===== src/rtl/aes_axis_blk_packer_pkg.sv =====
// Shared widths, command bit indices, parser state encoding and the kernel-to-core
// byte swap used by the AES stream input path.
package aes_axis_blk_packer_pkg;

  localparam int BYTE_S = 8;
  localparam int WORD_S = 32;
  localparam int BLK_S  = 4 * WORD_S;

  localparam int CMD_ENC = 0;
  localparam int CMD_KEY = 1;

  typedef enum logic [1:0] {
    S_CMD   = 2'd0,
    S_KEY   = 2'd1,
    S_DATA  = 2'd2,
    S_FLUSH = 2'd3
  } state_t;

  function automatic logic [31:0] swap_bytes32(input logic [31:0] w);
    return {w[0 +: BYTE_S], w[BYTE_S +: BYTE_S], w[2*BYTE_S +: BYTE_S], w[3*BYTE_S +: BYTE_S]};
  endfunction

endpackage


===== src/rtl/aes_axis_blk_packer_outreg.sv =====
// Single-entry valid/ready holding register. The caller only loads it when it is
// empty or being drained in the same cycle.
module aes_blk_outreg #(
  parameter int W = 8
) (
  input  logic         clock,
  input  logic         reset,
  input  logic         i_load,
  input  logic [W-1:0] i_data,
  input  logic         i_ready,
  output logic         o_valid,
  output logic [W-1:0] o_data
);

  logic         r_valid;
  logic [W-1:0] r_data;

  always_ff @(posedge clock) begin
    if (reset) begin
      r_valid <= 1'b0;
      r_data  <= '0;
    end else if (i_load) begin
      r_valid <= 1'b1;
      r_data  <= i_data;
    end else if (i_ready) begin
      r_valid <= 1'b0;
    end
  end

  assign o_valid = r_valid;
  assign o_data  = r_data;

endmodule


===== src/rtl/aes_axis_blk_packer.sv =====
// Parses kernel AXI-stream packets (command, optional key, data blocks) into
// byte-order-corrected 128-bit blocks for the AES core.
//
// state   | meaning
// S_CMD   | waiting for the packet command word
// S_KEY   | collecting the 4 key words
// S_DATA  | collecting data blocks until tlast
// S_FLUSH | reserved, recovers to S_CMD
module aes_axis_blk_packer
  import aes_axis_blk_packer_pkg::*;
#(
  parameter int WORD_S = aes_axis_blk_packer_pkg::WORD_S,
  parameter int BLK_S  = aes_axis_blk_packer_pkg::BLK_S
) (
  input  logic              clock,
  input  logic              reset,
  input  logic [WORD_S-1:0] s_axis_tdata,
  input  logic              s_axis_tvalid,
  output logic              s_axis_tready,
  input  logic              s_axis_tlast,
  output logic [0:BLK_S-1]  blk_data,
  output logic [WORD_S-1:0] blk_cmd,
  output logic              blk_is_key,
  output logic              blk_last,
  output logic              blk_valid,
  input  logic              blk_ready,
  output logic              err_frame
);

  state_t                   r_state;
  logic [1:0]               r_wcnt;
  logic [0:BLK_S-WORD_S-1]  r_asm;
  logic [WORD_S-1:0]        r_cmd;
  logic                     r_err;

  logic [WORD_S-1:0]        w_word;
  logic                     w_collect;
  logic                     w_hold;
  logic                     w_tready;
  logic                     w_accept;
  logic                     w_load;
  logic                     w_blk_valid;
  logic [BLK_S+1:0]         w_out;

  assign w_word    = swap_bytes32(s_axis_tdata);
  assign w_collect = (r_state == S_KEY) || (r_state == S_DATA);
  assign w_hold    = w_blk_valid && !blk_ready;
  // Stall only where accepting would overwrite a pending block or its command.
  assign w_tready  = !reset && !(w_hold && ((w_collect && r_wcnt == 2'd3) || r_state == S_CMD));
  assign w_accept  = s_axis_tvalid && w_tready;
  assign w_load    = w_accept && w_collect && (r_wcnt == 2'd3);

  always_ff @(posedge clock) begin
    if (reset) begin
      r_state <= S_CMD;
      r_wcnt  <= 2'd0;
      r_asm   <= '0;
      r_cmd   <= '0;
      r_err   <= 1'b0;
    end else begin
      r_err <= 1'b0;
      case (r_state)
        S_CMD: if (w_accept) begin
          if (s_axis_tlast) begin
            r_err <= 1'b1;
          end else begin
            r_cmd   <= w_word;
            r_state <= w_word[CMD_KEY] ? S_KEY : S_DATA;
          end
        end
        S_KEY, S_DATA: if (w_accept) begin
          if (s_axis_tlast && r_wcnt != 2'd3) begin
            r_err   <= 1'b1;
            r_wcnt  <= 2'd0;
            r_state <= S_CMD;
          end else begin
            r_wcnt <= r_wcnt + 2'd1;
            if (r_wcnt != 2'd3) r_asm[r_wcnt*WORD_S +: WORD_S] <= w_word;
            else r_state <= s_axis_tlast ? S_CMD : S_DATA;
          end
        end
        default: begin
          r_state <= S_CMD;
          r_wcnt  <= 2'd0;
        end
      endcase
    end
  end

  aes_blk_outreg #(.W(BLK_S + 2)) u_outreg (
    .clock   (clock),
    .reset   (reset),
    .i_load  (w_load),
    .i_data  ({r_state == S_KEY, s_axis_tlast, r_asm, w_word}),
    .i_ready (blk_ready),
    .o_valid (w_blk_valid),
    .o_data  (w_out)
  );

  assign s_axis_tready = w_tready;
  assign blk_valid     = w_blk_valid;
  assign blk_is_key    = w_out[BLK_S+1];
  assign blk_last      = w_out[BLK_S];
  assign blk_data      = w_out[BLK_S-1:0];
  assign blk_cmd       = r_cmd;
  assign err_frame     = r_err;

endmodule


===== config.mk =====
export PLATFORM = asap7
export DESIGN_NAME = aes_axis_blk_packer
export DESIGN_NICKNAME = d
export VERILOG_FILES = /design/src/rtl/aes_axis_blk_packer_pkg.sv /design/src/rtl/aes_axis_blk_packer_outreg.sv /design/src/rtl/aes_axis_blk_packer.sv
export SDC_FILE = /design/constraint.sdc
export NUM_CORES = 1
export LEC_CHECK = 0
export BUFFER_PORTS_ARGS = -buffer_cell BUFx2_ASAP7_75t_R
export CORE_ASPECT_RATIO = 0.8
export CORE_MARGIN = 1
export CORE_UTILIZATION = 55
export CORNER = BC
export CTS_CLUSTER_SIZE = 8
export DETAILED_ROUTE_END_ITERATION = 12
export GPL_TIMING_DRIVEN = 0
export PLACE_DENSITY = 0.88
export SLEW_MARGIN = 0
export SYNTH_ARGS = -nofsm -noshare
export SYNTH_HDL_FRONTEND = slang
export SYNTH_SLANG_ARGS = --single-unit

===== constraint.sdc =====
# times in ps, capacitances in fF
create_clock -name clock -period 430 [get_ports clock]
set_input_delay 21.5 -clock clock [delete_from_list [all_inputs] [get_ports clock]]
set_output_delay 21.5 -clock clock [all_outputs]
set_load 5 [all_outputs]

Word level (Yosys, flattened, before mapping) --
Index checks and enable logic that the tools add are counted.
Word-level totals: input port bits 37, register bits 264, word-level logic and storage cells 62, output and inout port bits 165
Cells by class: eq/ne operators 8, mux-type cells 19, shift operators 2, add/sub/neg operators 2, bitwise operators 4, reductions and logical operators 20
Operators with widths (count):
- $shift A97 B34 Y96 const A | 1
- $shiftx A97 B34 Y96 | 1
- $bwmux W96 | 1
- $neg A33 Y34 | 1
- $not A7 Y33 | 1
- $mux W2 | 9
- $logic_and A1 B1 Y1 | 8
- $ne A2 B2 Y1 const B | 4
- $pmux W2 S2 | 2
- $reduce_and A4 Y1 | 2
- $mux W1 | 6
- $eq A2 B2 Y1 const B | 2
- $logic_not A1 Y1 | 3
- $ne A3 B3 Y1 const B | 1
- $not A1 Y1 | 3
- $reduce_and A3 Y1 | 1
- $add A2 B1 Y2 const B | 1
- $eq A2 B1 Y1 const B | 1
- $logic_not A2 Y1 | 1
- $logic_or A1 B1 Y1 | 2
- $pmux W1 S2 | 1
- $reduce_and A2 Y1 | 1
- $reduce_bool A2 Y1 | 1
- $reduce_or A2 Y1 | 1

Depth between registers and ports, before layout --
Gate-level depths: netlist of run 1.
word-level depth 11, depth in mapped cells 8, gate-level depth less buffers 4

Hierarchy --
A second synthesis of run 1 with hierarchy kept.
Unflattened totals: cell total of the unflattened synthesis 1371, area, all modules 170.192 µm²
By module, submodules not included:
- aes_blk_outreg | times used 1, area each 87.013 µm², cells an instance 698
- aes_axis_blk_packer | times used 1, area each 83.179 µm², cells an instance 673

Worst setup path before layout of run 1 --
OpenSTA, ideal clock, no wires.
kind register to register, start reg r_state[0], end reg r_asm[64] in the netlist's numbering, data required time 419.9 ps, arrival 196.9 ps, cell stages (with the launch flop) 8, library setup time 10.1 ps, slack 223.0 ps, period minus slack after synthesis 207.0 ps, cells stage by stage DFFHQNx1 BUFx6f OR2x2 OA211x2 BUFx6f BUFx3 OR4x1 OA211x2
Between the ends: cells in the longest elaborated chain, start to end 9, elaborated cells on any way between the ends 12, classes of those cells eq/ne: 2; reduce/logical: 10
RTL lines:
- start: declaration | line aes_axis_blk_packer.sv:30 | state_t r_state;
- start signal: assignment | line aes_axis_blk_packer.sv:68 | r_state <= w_word[CMD_KEY] ? S_KEY : S_DATA;
- start signal: assignment | line aes_axis_blk_packer.sv:79 | else r_state <= s_axis_tlast ? S_CMD : S_DATA;
- $eq A2 B1 Y1 or $eq A2 B2 Y1 (tied branches) | line aes_axis_blk_packer.sv:46, aes_axis_blk_packer.sv:62
- $logic_or A1 B1 Y1 | line aes_axis_blk_packer.sv:46 | assign w_collect = (r_state == S_KEY) || (r_state == S_DATA);
- $logic_and A1 B1 Y1 | line aes_axis_blk_packer.sv:49 | assign w_tready = !reset && !(w_hold && ((w_collect && r_wcnt == 2'd3) || r_state == S_CMD));
- $logic_or A1 B1 Y1 | line aes_axis_blk_packer.sv:49
- $logic_and A1 B1 Y1 | line aes_axis_blk_packer.sv:49
- $logic_not A1 Y1 | line aes_axis_blk_packer.sv:49
- $logic_and A1 B1 Y1 | line aes_axis_blk_packer.sv:49
- $logic_and A1 B1 Y1 | line aes_axis_blk_packer.sv:50 | assign w_accept = s_axis_tvalid && w_tready;
- $reduce_and A4 Y1 (no line) (*)
- end signal: indexed assignment | line aes_axis_blk_packer.sv:78 | if (r_wcnt != 2'd3) r_asm[r_wcnt*WORD_S +: WORD_S] <= w_word;
- end: declaration | line aes_axis_blk_packer.sv:32 | logic [0:BLK_S-WORD_S-1] r_asm;
Mark *: on every way between the ends. The rest lies on a longest branch, timed or not. A chain may end at the register's enable or synchronous reset.

Worst setup path in the final report of run 1 --
start reg r_state[0], end out s_axis_tready
Between the ends: cells in the longest elaborated chain, start to end 7, elaborated cells on any way between the ends 9, classes of those cells eq/ne: 2; reduce/logical: 7
RTL lines:
- $eq A2 B1 Y1 or $eq A2 B2 Y1 (tied branches) | line aes_axis_blk_packer.sv:46
- $logic_or A1 B1 Y1 | line aes_axis_blk_packer.sv:46
- $logic_and A1 B1 Y1 | line aes_axis_blk_packer.sv:49
- $logic_or A1 B1 Y1 (*) | line aes_axis_blk_packer.sv:49
- $logic_and A1 B1 Y1 (*) | line aes_axis_blk_packer.sv:49
- $logic_not A1 Y1 (*) | line aes_axis_blk_packer.sv:49
- $logic_and A1 B1 Y1 (*) | line aes_axis_blk_packer.sv:49
- end: declaration | line aes_axis_blk_packer.sv:19 | output logic s_axis_tready,
Marked as above.

==> results of run 1 <==
-- cell type report --
cell class	count	area share [%]
sequential	264	39.5
multi-input combinational	624	34.8
timing repair buffer	270	10.1
buffer	120	5.30
inverter	234	5.25
clock buffer	39	3.31
tap	114	1.71
clock inverter	1	0.0374
-- kinds of logic (layout without fill, tap and decap cells) --
| kind of cell | count (synthesis) | count (layout) | synth area share, % |
|---|---|---|---|
| compound gates | 372 | 372 | 27.1 |
| xor+xnor | 1 | 1 | 0.106 |
| fa+ha+maj | 1 | 1 | 0.0793 |
| buf+inv | 354 | 664 | 12.4 |
| flops | 264 | 264 | 46.5 |
| simple gates | 250 | 250 | 13.7 |
-- tightest hold or removal path: stages --
cell     delay, ps
BUFx2           10
BUFx2           14
OR3x1           11
OA211x2         16
-- worst max path at each step --
stage	start	end	depth (start not counted)
4_1_cts	r_state[0]	s_axis_tready	6
3_5_place_dp	r_state[0]	r_asm[65]	7
5_1_grt	r_state[0]	s_axis_tready	6
2_1_floorplan	r_state[0]	r_asm[64]	7
6_report	r_state[0]	s_axis_tready	6
3_3_place_gp	r_state[0]	r_asm[93]	7
-- power groups by stage --
stage / combinational, mW / clock (mW) / sequential (mW)
2_1_floorplan: 0.0674 / 0 / 0.973
4_1_cts: 0.118 / 0.696 / 0.949
3_3_place_gp: 0.101 / 0 / 0.974
5_1_grt: 0.123 / 0.726 / 0.947
6_report: 0.121 / 0.702 / 0.948
3_5_place_dp: 0.102 / 0 / 0.974
-- state kept, by name (all words and copies together) (netlist names) --
register / count
r_state: 2
r_asm: 96
u_outreg.o_data: 130
blk_cmd: 32
r_wcnt: 2
err_frame: 1
u_outreg.o_valid: 1
-- through the flow --
stage / hold WS [ps] / cells / utilization [%] / setup slack, ps / total power [mW]
floorplan: 24.3 / 1242 / - / 223 / 1.04
global placement: 39.9 / 1555 / 61.6 / 210 / 1.08
detailed placement: 40.1 / 1555 / 61.6 / 208 / 1.08
CTS: 1.08 / 1666 / 65.5 / 146 / 1.76
global route: 0.437 / 1666 / 65.5 / 135 / 1.80
finish: 2.69 / 1666 / 65.5 / 141 / 1.77
-- layer usage --
layer	track usage, %	wire length, µm	part of all wire (%)	up-vias
M1	-	-	-	4781
M2	32.2	1490	35	6780
M3	25.8	1950	45	1290
M4	5.56	712	17	190
M5	2.87	147	3.4	2
M6	0	1	0.023	0
M7	0	0	0	-
-- synthesized netlist by cell type --
cell / n / area, µm²
DFFHQNx1: 264 / 77.0
INVx1: 234 / 10.2
OA211x2: 133 / 15.5
BUFx2: 92 / 6.71
OR3x1: 68 / 5.95
OA21x2: 67 / 6.84
AO21x1: 65 / 5.69
AOI211x1: 64 / 11.2
NOR2x1: 64 / 5.60
AND3x1: 61 / 5.34
OR4x1: 37 / 3.78
OAI21x1: 33 / 3.85
BUFx3: 13 / 1.14
BUFx4f: 6 / 0.700
AOI21x1: 5 / 0.583
BUFx6f: 5 / 0.729
NAND2x1: 5 / 0.437
AO31x2: 4 / 0.933
BUFx12f: 4 / 1.05
OR2x2: 4 / 0.350
AND2x2: 3 / 0.262
AND4x1: 3 / 0.306
AND5x1: 2 / 0.233
AO211x2: 1 / 0.233
MAJx2: 1 / 0.131
NAND3x1: 1 / 0.160
NOR2x2: 1 / 0.146
NOR3x1: 1 / 0.160
XNOR2x1: 1 / 0.175
-- repair_timing --
item	CTS	global route
hold buffers	71	0
endpoints found under the hold margin	167	0
setup buffers	0	0
==> impl_results.md, run 1 <==
- Status: complete, no violations
- Die width: 21.4 µm
- Final nets: 1589
- Multi-input gate area: 67.9 µm²
- Commonest non-fill, non-tap cell in the layout: BUFx2
- Slew @ Worst Pin: 53.0 ps
- Origin of the critical flop-to-flop path: r_state[0]
- FILL cells: 1353
- Net Sw Power: 0.401 mW
- H-tree depth: 2
- Area of placed instances: 183 µm²
- Post-CTS Resized: 0
- Reg2reg end: u_outreg.o_data[91]
- Final Hold Fails: 0
- Mapped Area: 165 µm²
- Drt via density: 7.83
- Post-synth cell types: 29
- Rows: 57
- Logic pwr share: 6.8%
- Pwr dens: 9090 mW/mm²
- Total clock sinks: 264
- Initial DRT Pass Iterations: 4
- Final setup violation count: 0
- R2R depth: 7
- Register bit total from synthesis: 264
- Min-delay src: s_axis_tdata[28]
- Via count: 13000
- Worst hold path type: input port to flip-flop
- Setup TNS Final: 0 ps
- DRC Markers: 0
- Hold path endpoint: u_outreg.o_data[4]
- Rel. slew slack: 83.4%
- Fin crit share: 67.1%
- ANT cells: 0
- Port Buffers: 199
- FF/Latch Area: 77.0 µm²
- Dpl hpwl: 3040 µm
- DR iter-0 viols: 345
- CP most frequent cell: BUFx2
- Core area: 298 µm²
- I/O pin count: 202
- Peak VDD IR: 2950 µV
- Crit Path Class: flip-flop to output port
- Number of global-route vias before repair: 11700
- Crit path max fanout: 10
- Initial Utilization: 55.6%
- Commonest non-fill, non-tap cells in the layout: 362 x BUFx2, 264 x DFFHQNx1, 234 x INVx1
- Warnings from Yosys: 1
- Fmax: 3.47 GHz
- Synthesized area per cell: 0.133 µm²
- Clk_skew: 3.90 ps
- Cell-internal power: 1.37 mW
- Area growth syn-to-layout: 17.9%
- Clk Tree Root Cell: BUFx4
- Period minus WS final: 289 ps
- Drt wl/cell: 2.58 µm
- Clock slew at reported path FFs: 11 ps
- TritonCTS buffer count: 38
- Pleak: 130 nW
- CP Capture Type: output port
- Slew Viols, Final: 0
- Reg power frac: 53.5%
- Remaining Overflow, GRT: 0
- Hold path depth: 4
- Top cell family by delay on the critical path: buffers and inverters
- RSZ-0062 raised after global routing: no
- Max-Cap Viols: 0
- Gpl congestion: 0.593
- Syn Inst Count: 1242
- R2r setup slk: 198 ps
- Crit path required time: 409 ps
- Design area: 195 µm²
- Detail Route Antenna Nets: 0
- Total GRT Usage: 13.5%
- Syn nets: 1279
- Critical Path AT: 267 ps
- Fraction of layout cells with a size suffix above 1: 41.5%
- Clock Latency Late Sink: 70 ps
- Seq/Total Area, Yosys: 46.5%
- Critical path cell sequence: BUFx6f, NAND2x1, AO211x2, BUFx2, AND2x2, BUFx2
- Crit-path max cell delay: 44 ps
- Slowest-stage cell, CP: DFFHQNx1
- Clk pwr share: 39.6%
- Die height: 17.5 µm
- WL final: 4300 µm
- TritonCTS clock tree: built
- Global-route wire length before repair: 6400 µm
- Sw Share: 22.7%
- CP Buf/Inv Count: 3
- Die area: 375 µm²
- Largest net degree at the start of global routing: 11
- Max clock buf depth: 3
- CP startpoint kind: flip-flop
Note: power is estimated with default switching activity, not from simulation.
==> run 2: changes to the inputs <==
==> constraint.sdc (replaced) <==
# times in ps, capacitances in fF
create_clock -name clock -period 275 [get_ports clock]
set_input_delay 13.75 -clock clock [delete_from_list [all_inputs] [get_ports clock]]
set_output_delay 13.75 -clock clock [all_outputs]
set_load 5 [all_outputs]
==> impl_results.md, run 2 (synthesis results as in run 1) <==
- Critical Path AT: 244 ps (-23 ps)
- Commonest non-fill, non-tap cell in the layout: BUFx2
- Die area: 375 µm² (unchanged)
- Core area: 298 µm² (unchanged)
- Die height: 17.5 µm (unchanged)
- Slowest-stage cell, CP: DFFHQNx1
- Initial Utilization: 55.6% (unchanged)
- Clk_skew: 4.01 ps (+0.115 ps)
- Number of flip-flops in the largest register: 130 (unchanged)
- Fin cells: 1731 (+3.9%)
- Final setup violation count: 0 (unchanged)
- Clk pwr share: 39.5% (about the same)
- Reg power frac: 53.3% (-0.2 points)
- DRC Markers: 0 (unchanged)
- Fraction of layout cells with a size suffix above 1: 43.9% (+2.4 points)
- Logic pwr share: 7.2% (+0.4 points)
- CP Capture Type: output port
- Commonest non-fill, non-tap cells in the layout: 426 x BUFx2, 264 x DFFHQNx1, 234 x INVx1
- Largest net degree at the start of global routing: 11 (unchanged)
- DR iter-0 viols: 403 (+17%)
- Rel. slew slack: 82.8% (-0.61 points)
- Dpl hpwl: 3040 µm (unchanged)
- Status: complete, no violations
- Clk Tree Root Cell: BUFx4
- Crit-path max cell delay: 44 ps (about the same)
- Number of global-route vias before repair: 11900 (+2.0%)
- Detail Route Antenna Nets: 0 (unchanged)
- CP startpoint kind: flip-flop
- Period minus WS final: 257 ps
- Worst hold path type: input port to flip-flop
- Final nets: 1654 (+4.1%)
- Cell-internal power: 2.15 mW (+57%)
- Clock slew at reported path FFs: 11 ps (about the same)
- Crit path required time: 261 ps (-147 ps)
- Sw Share: 22.6% (about the same)
- Dpl cells: 1555 (unchanged)
- Initial DRT Pass Iterations: 4 (unchanged)
- ANT cells: 0 (unchanged)
- Net Sw Power: 0.629 mW (+57%)
- H-tree depth: 2 (unchanged)
- I/O pin count: 202 (unchanged)
- FILL cells: 1316 (-2.7%)
- Pwr dens: 13900 mW/mm² (+53%)
- Remaining Overflow, GRT: 0 (unchanged)
- Total GRT Usage: 13.6% (+0.10 points)
- Total clock sinks: 264 (unchanged)
- Pleak: 134 nW (+2.9%)
- Setup TNS Final: 0 ps (unchanged)
- Crit path max fanout: 10 (unchanged)
- Crit Path Class: flip-flop to output port
- RSZ-0062 raised after global routing: no
- Port Buffers: 199 (unchanged)
- Die width: 21.4 µm (unchanged)
- Area growth syn-to-layout: 20.8%
- Fin crit share: 93.6%
- Global-route wire length before repair: 6490 µm (+1.3%)
- Via count: 13400 (+2.6%)
- CP most frequent cell: BUFx2
- Clock Latency Late Sink: 70 ps (about the same)
- Drt via density: 7.73 (-1.3%)
- WL final: 4340 µm (+0.95%)
- Peak VDD IR: 5380 µV (+83%)
- Pre-CTS setup slack: 53.2 ps (-155 ps)
- Gpl congestion: 0.593 (unchanged)
- Total power: 2.78 mW (+57%)
- Slew Viols, Final: 0 (unchanged)
- Rows: 57 (unchanged)
- Slew @ Worst Pin: 55.0 ps (+1.95 ps)
- Fmax: 3.88 GHz
- Max clock buf depth: 3 (unchanged)
- TritonCTS clock tree: built
- Final Hold Fails: 0 (unchanged)
- TritonCTS buffer count: 38 (unchanged)
- Critical path cell sequence: BUFx6f, NAND2x2, AO211x2, BUFx2, AND2x2, BUFx2
- Max-Cap Viols: 0 (unchanged)
- Drt wl/cell: 2.51 µm (-2.8%)
- Post-route setup slack: 17.6 ps (-124 ps)
## run 2: per-layer routing
metal | wire length (µm) | global-route usage, % | share of wire (%)
M7 | 0 | 0 | 0
M6 | 0 | 0 | 0
M5 | 132 | 2.58 | 3.0
M4 | 755 | 5.71 | 17
M3 | 1980 | 26.2 | 46
M2 | 1480 | 32.4 | 34
## run 2: critical path: cells and delay by family, from the launching register on
kind	cells	cell delay, ps
compound gates	1	26
buf+inv	3	64
flops	1	44
simple gates	2	35
## run 2: path summary, 6_finish.rpt
kind,start,end,slack [ps],cells after the start
setup / recovery,r_state[0],s_axis_tready,18,6
hold / removal,s_axis_tlast,err_frame,5,5
setup reg to reg,r_state[1],r_asm[60],38,8
hold reg to reg,r_asm[90],u_outreg.o_data[37],38,1
## run 2: power by group through the flow
| stage | logic, mW | registers [mW] | clock network (mW) |
|---|---|---|---|
| after detailed placement | 0.160 | 1.52 | 0 |
| after floorplan | 0.105 | 1.52 | 0 |
| final | 0.199 | 1.48 | 1.10 |
| after CTS | 0.194 | 1.48 | 1.09 |
| after global placement | 0.159 | 1.52 | 0 |
| after global routing | 0.204 | 1.48 | 1.14 |
## run 2: area by class of cell
cell class                      instances  area, µm²  area share (%)
Sequential cell                       264       77.0            38.5
Multi-Input combinational cell        624       67.9            34.0
Timing Repair Buffer                  335       24.4            12.2
Buffer                                120       10.3            5.17
Inverter                              234       10.2            5.12
Clock buffer                           39       6.46            3.23
Tap cell                              114       3.32            1.66
Clock inverter                          1     0.0729          0.0365
## run 2: repair_timing
action                     4_1_cts  5_1_grt
hold buffers                   133        2
setup endpoints to repair        1        1
setup buffers                    1        0
pin swaps                        1        0
hold endpoints to repair       167        3
gates resized for setup          0        1
## run 2: metrics by stage
| step | hold WS (ps) | cell area, µm² | util [%] |
|---|---|---|---|
| after floorplan | 16.5 | 165 | - |
| after global placement | 37.7 | 183 | 61.6 |
| after detailed placement | 37.4 | 183 | 61.6 |
| after CTS | 0.296 | 200 | 67.1 |
| after global routing | 2.97 | 200 | 67.1 |
| final | 4.65 | 200 | 67.1 |
==> run 3: changes to the inputs <==
--- a/config.mk
+++ b/config.mk
@@ -8,12 +8,12 @@
 export BUFFER_PORTS_ARGS = -buffer_cell BUFx2_ASAP7_75t_R
 export CORE_ASPECT_RATIO = 0.8
 export CORE_MARGIN = 1
-export CORE_UTILIZATION = 55
+export CORE_UTILIZATION = 40
 export CORNER = BC
 export CTS_CLUSTER_SIZE = 8
 export DETAILED_ROUTE_END_ITERATION = 12
 export GPL_TIMING_DRIVEN = 0
-export PLACE_DENSITY = 0.88
+export PLACE_DENSITY = 0.7
 export SLEW_MARGIN = 0
 export SYNTH_ARGS = -nofsm -noshare
 export SYNTH_HDL_FRONTEND = slang
==> impl_results.md, run 3 (synthesis results as in run 1) <==
- Initial Utilization: 40.3% (-15 points)
- Clk_skew: 6.54 ps (+2.53 ps)
- R2r setup slk: 41 ps (+3 ps)
- TritonCTS buffer count: 38 (unchanged)
- Pleak: 139 nW (+4.1%)
- Fraction of layout cells with a size suffix above 1: 43.5% (-0.38 points)
- Via count: 13100 (-2.0%)
- Dpl hpwl: 3260 µm (+7.1%)
- Initial DRT Pass Iterations: 4 (unchanged)
- H-tree depth: 2 (unchanged)
- Drt via density: 7.53 (-2.6%)
- Gpl congestion: 0.576 (-2.9%)
- Clock Latency Late Sink: 68 ps (-2 ps)
- Rel. slew slack: 81.7% (-1.1 points)
- M4 routed WL: 605 µm (-20%)
- DRC Markers: 0 (unchanged)
- Critical path cell sequence: BUFx6f, NAND2x1, AO211x2, AND2x2, BUFx2
- Commonest non-fill, non-tap cell in the layout: BUFx2
- Total GRT Usage: 10.8% (-2.8 points)
- CP startpoint kind: flip-flop
- FILL cells: 1959 (+49%)
- Clock slew at reported path FFs: 8 ps (-3 ps)
- Die area: 499 µm² (+33%)
- Die width: 24.7 µm (+16%)
- Max-Cap Viols: 0 (unchanged)
- Detail Route Antenna Nets: 0 (unchanged)
- Global-route wire length before repair: 6770 µm (+4.4%)
- Remaining Overflow, GRT: 0 (unchanged)
- WL final: 4570 µm (+5.3%)
- Final nets: 1644 (-0.60%)
- Port Buffers: 199 (unchanged)
- Rows: 67 (+18%)
- Slew @ Worst Pin: 58.5 ps (+3.46 ps)
- Die height: 20.2 µm (+15%)
- Crit path max fanout: 18 (+8)
- Fin crit share: 95.6% (+2.0 points)
- Total clock sinks: 264 (unchanged)
- Clk Tree Root Cell: BUFx8
- Number of flip-flops in the largest register: 130 (unchanged)
- Crit path required time: 261 ps (about the same)
- Status: complete, no violations
- Critical Path AT: 249 ps (+6 ps)
- Fin cells: 1742 (+0.64%)
- Area growth syn-to-layout: 24.0%
- Core area: 410 µm² (+38%)
- Drt wl/cell: 2.63 µm (+4.6%)
- TritonCTS clock tree: built
- DR iter-0 viols: 317 (-21%)
- I/O pin count: 202 (unchanged)
- Crit Path Class: flip-flop to output port
- Top Metal Used: M5
- Largest net degree at the start of global routing: 19 (+8)
- Crit-path max cell delay: 48 ps (+3 ps)
- Final setup violation count: 0 (unchanged)
- Max clock buf depth: 3 (unchanged)
- Setup TNS Final: 0 ps (unchanged)
- M2 wire length: 1750 µm (+19%)
- Period minus WS final: 263 ps (+5.52 ps)
- ANT cells: 0 (unchanged)
- Pwr dens: 17300 mW/mm² (+24%)
- RSZ-0062 raised after global routing: no
- Slowest-stage cell, CP: AO211x2
- Number of global-route vias before repair: 12000 (+0.27%)
- Area of placed instances: 184 µm² (+0.32%)
- Top cell family by delay on the critical path: compound AO/OA/AOI/OAI gates
- Fmax: 3.80 GHz (-2.1%)
- Commonest non-fill, non-tap cells in the layout: 417 x BUFx2, 264 x DFFHQNx1, 234 x INVx1
- CP Capture Type: output port
- M3 routed WL: 2080 µm (+5.0%)
- Peak VDD IR: 5880 µV (+9.1%)
- Final Util: 50.0% (-17 points)
- CP Buf/Inv Count: 2 (-1)
- Pre-CTS setup slack: 52.1 ps (-1.10 ps)
- Design area: 205 µm² (+2.7%)
- Worst hold path type: input port to flip-flop
- Slew Viols, Final: 0 (unchanged)
- Post-route setup slack: 12.0 ps (-5.52 ps)
- Dpl cells: 1575 (+1.3%)
- Post-CTS Resized: 0 (unchanged)
- Final Hold Fails: 0 (unchanged)
## run 3: cell types whose count changed in the layout (fill, tap and decap cells not counted), moves of 2 or more
cell,delta
BUFx16f,+33
BUFx8,-29
BUFx2,-9
BUFx4,-5
INVx8,+2
## run 3: worst paths after layout
kind / startpoint / end / cells past startpoint
max: r_state[0] / s_axis_tready / 5
min: s_axis_tlast / r_state[1] / 5
min reg2reg: r_asm[79] / u_outreg.o_data[48] / 1
max reg2reg: r_state[1] / r_asm[34] / 8
## run 3: repair_timing
item | CTS | global route
hold buffers | 126 | 1
setup endpoints to repair | 1 | 0
setup buffers | 0 | 0
endpoints found under the hold margin | 167 | 2
## run 3: tightest hold or removal path: cells and delay by family
kind / cells / cell delay (ps)
and+or+nand+nor: 3 / 40
buffers and inverters: 2 / 27
## run 3: power by group
| group | leakage (nW) | internal, mW | switching, mW |
|---|---|---|---|
| Sequential | 43.5 | 1.48 | 0.00964 |
| Combinational | 83.6 | 0.0779 | 0.123 |
| Clock | 12.0 | 1.19 | 0.662 |
## run 3: per-layer routing
metal  track usage, %  up-vias
M1                  -     4892
M2               26.5     7017
M3               20.6     1043
M4               3.70      161
M5               2.08        0
M6                  0        0
M7                  0        -
## run 3: area by class of cell
cell class | instances | area (µm²) | share of cell area (%)
sequential | 264 | 77.0 | 37.5
multi-input combinational | 624 | 67.9 | 33.1
timing repair buffer | 326 | 23.8 | 11.6
clock buffer | 38 | 11.5 | 5.59
buffer | 119 | 10.2 | 5.00
inverter | 234 | 10.2 | 4.99
tap | 134 | 3.91 | 1.90
clock inverter | 3 | 0.671 | 0.327
## run 3: metrics by stage
stage	power [mW]	hold WS [ps]
6_report	3.54	4.23
5_1_grt	3.60	1.95
4_1_cts	3.54	0.314
3_5_place_dp	1.69	40.2
3_3_place_gp	1.68	40.1
2_1_floorplan	1.63	16.5
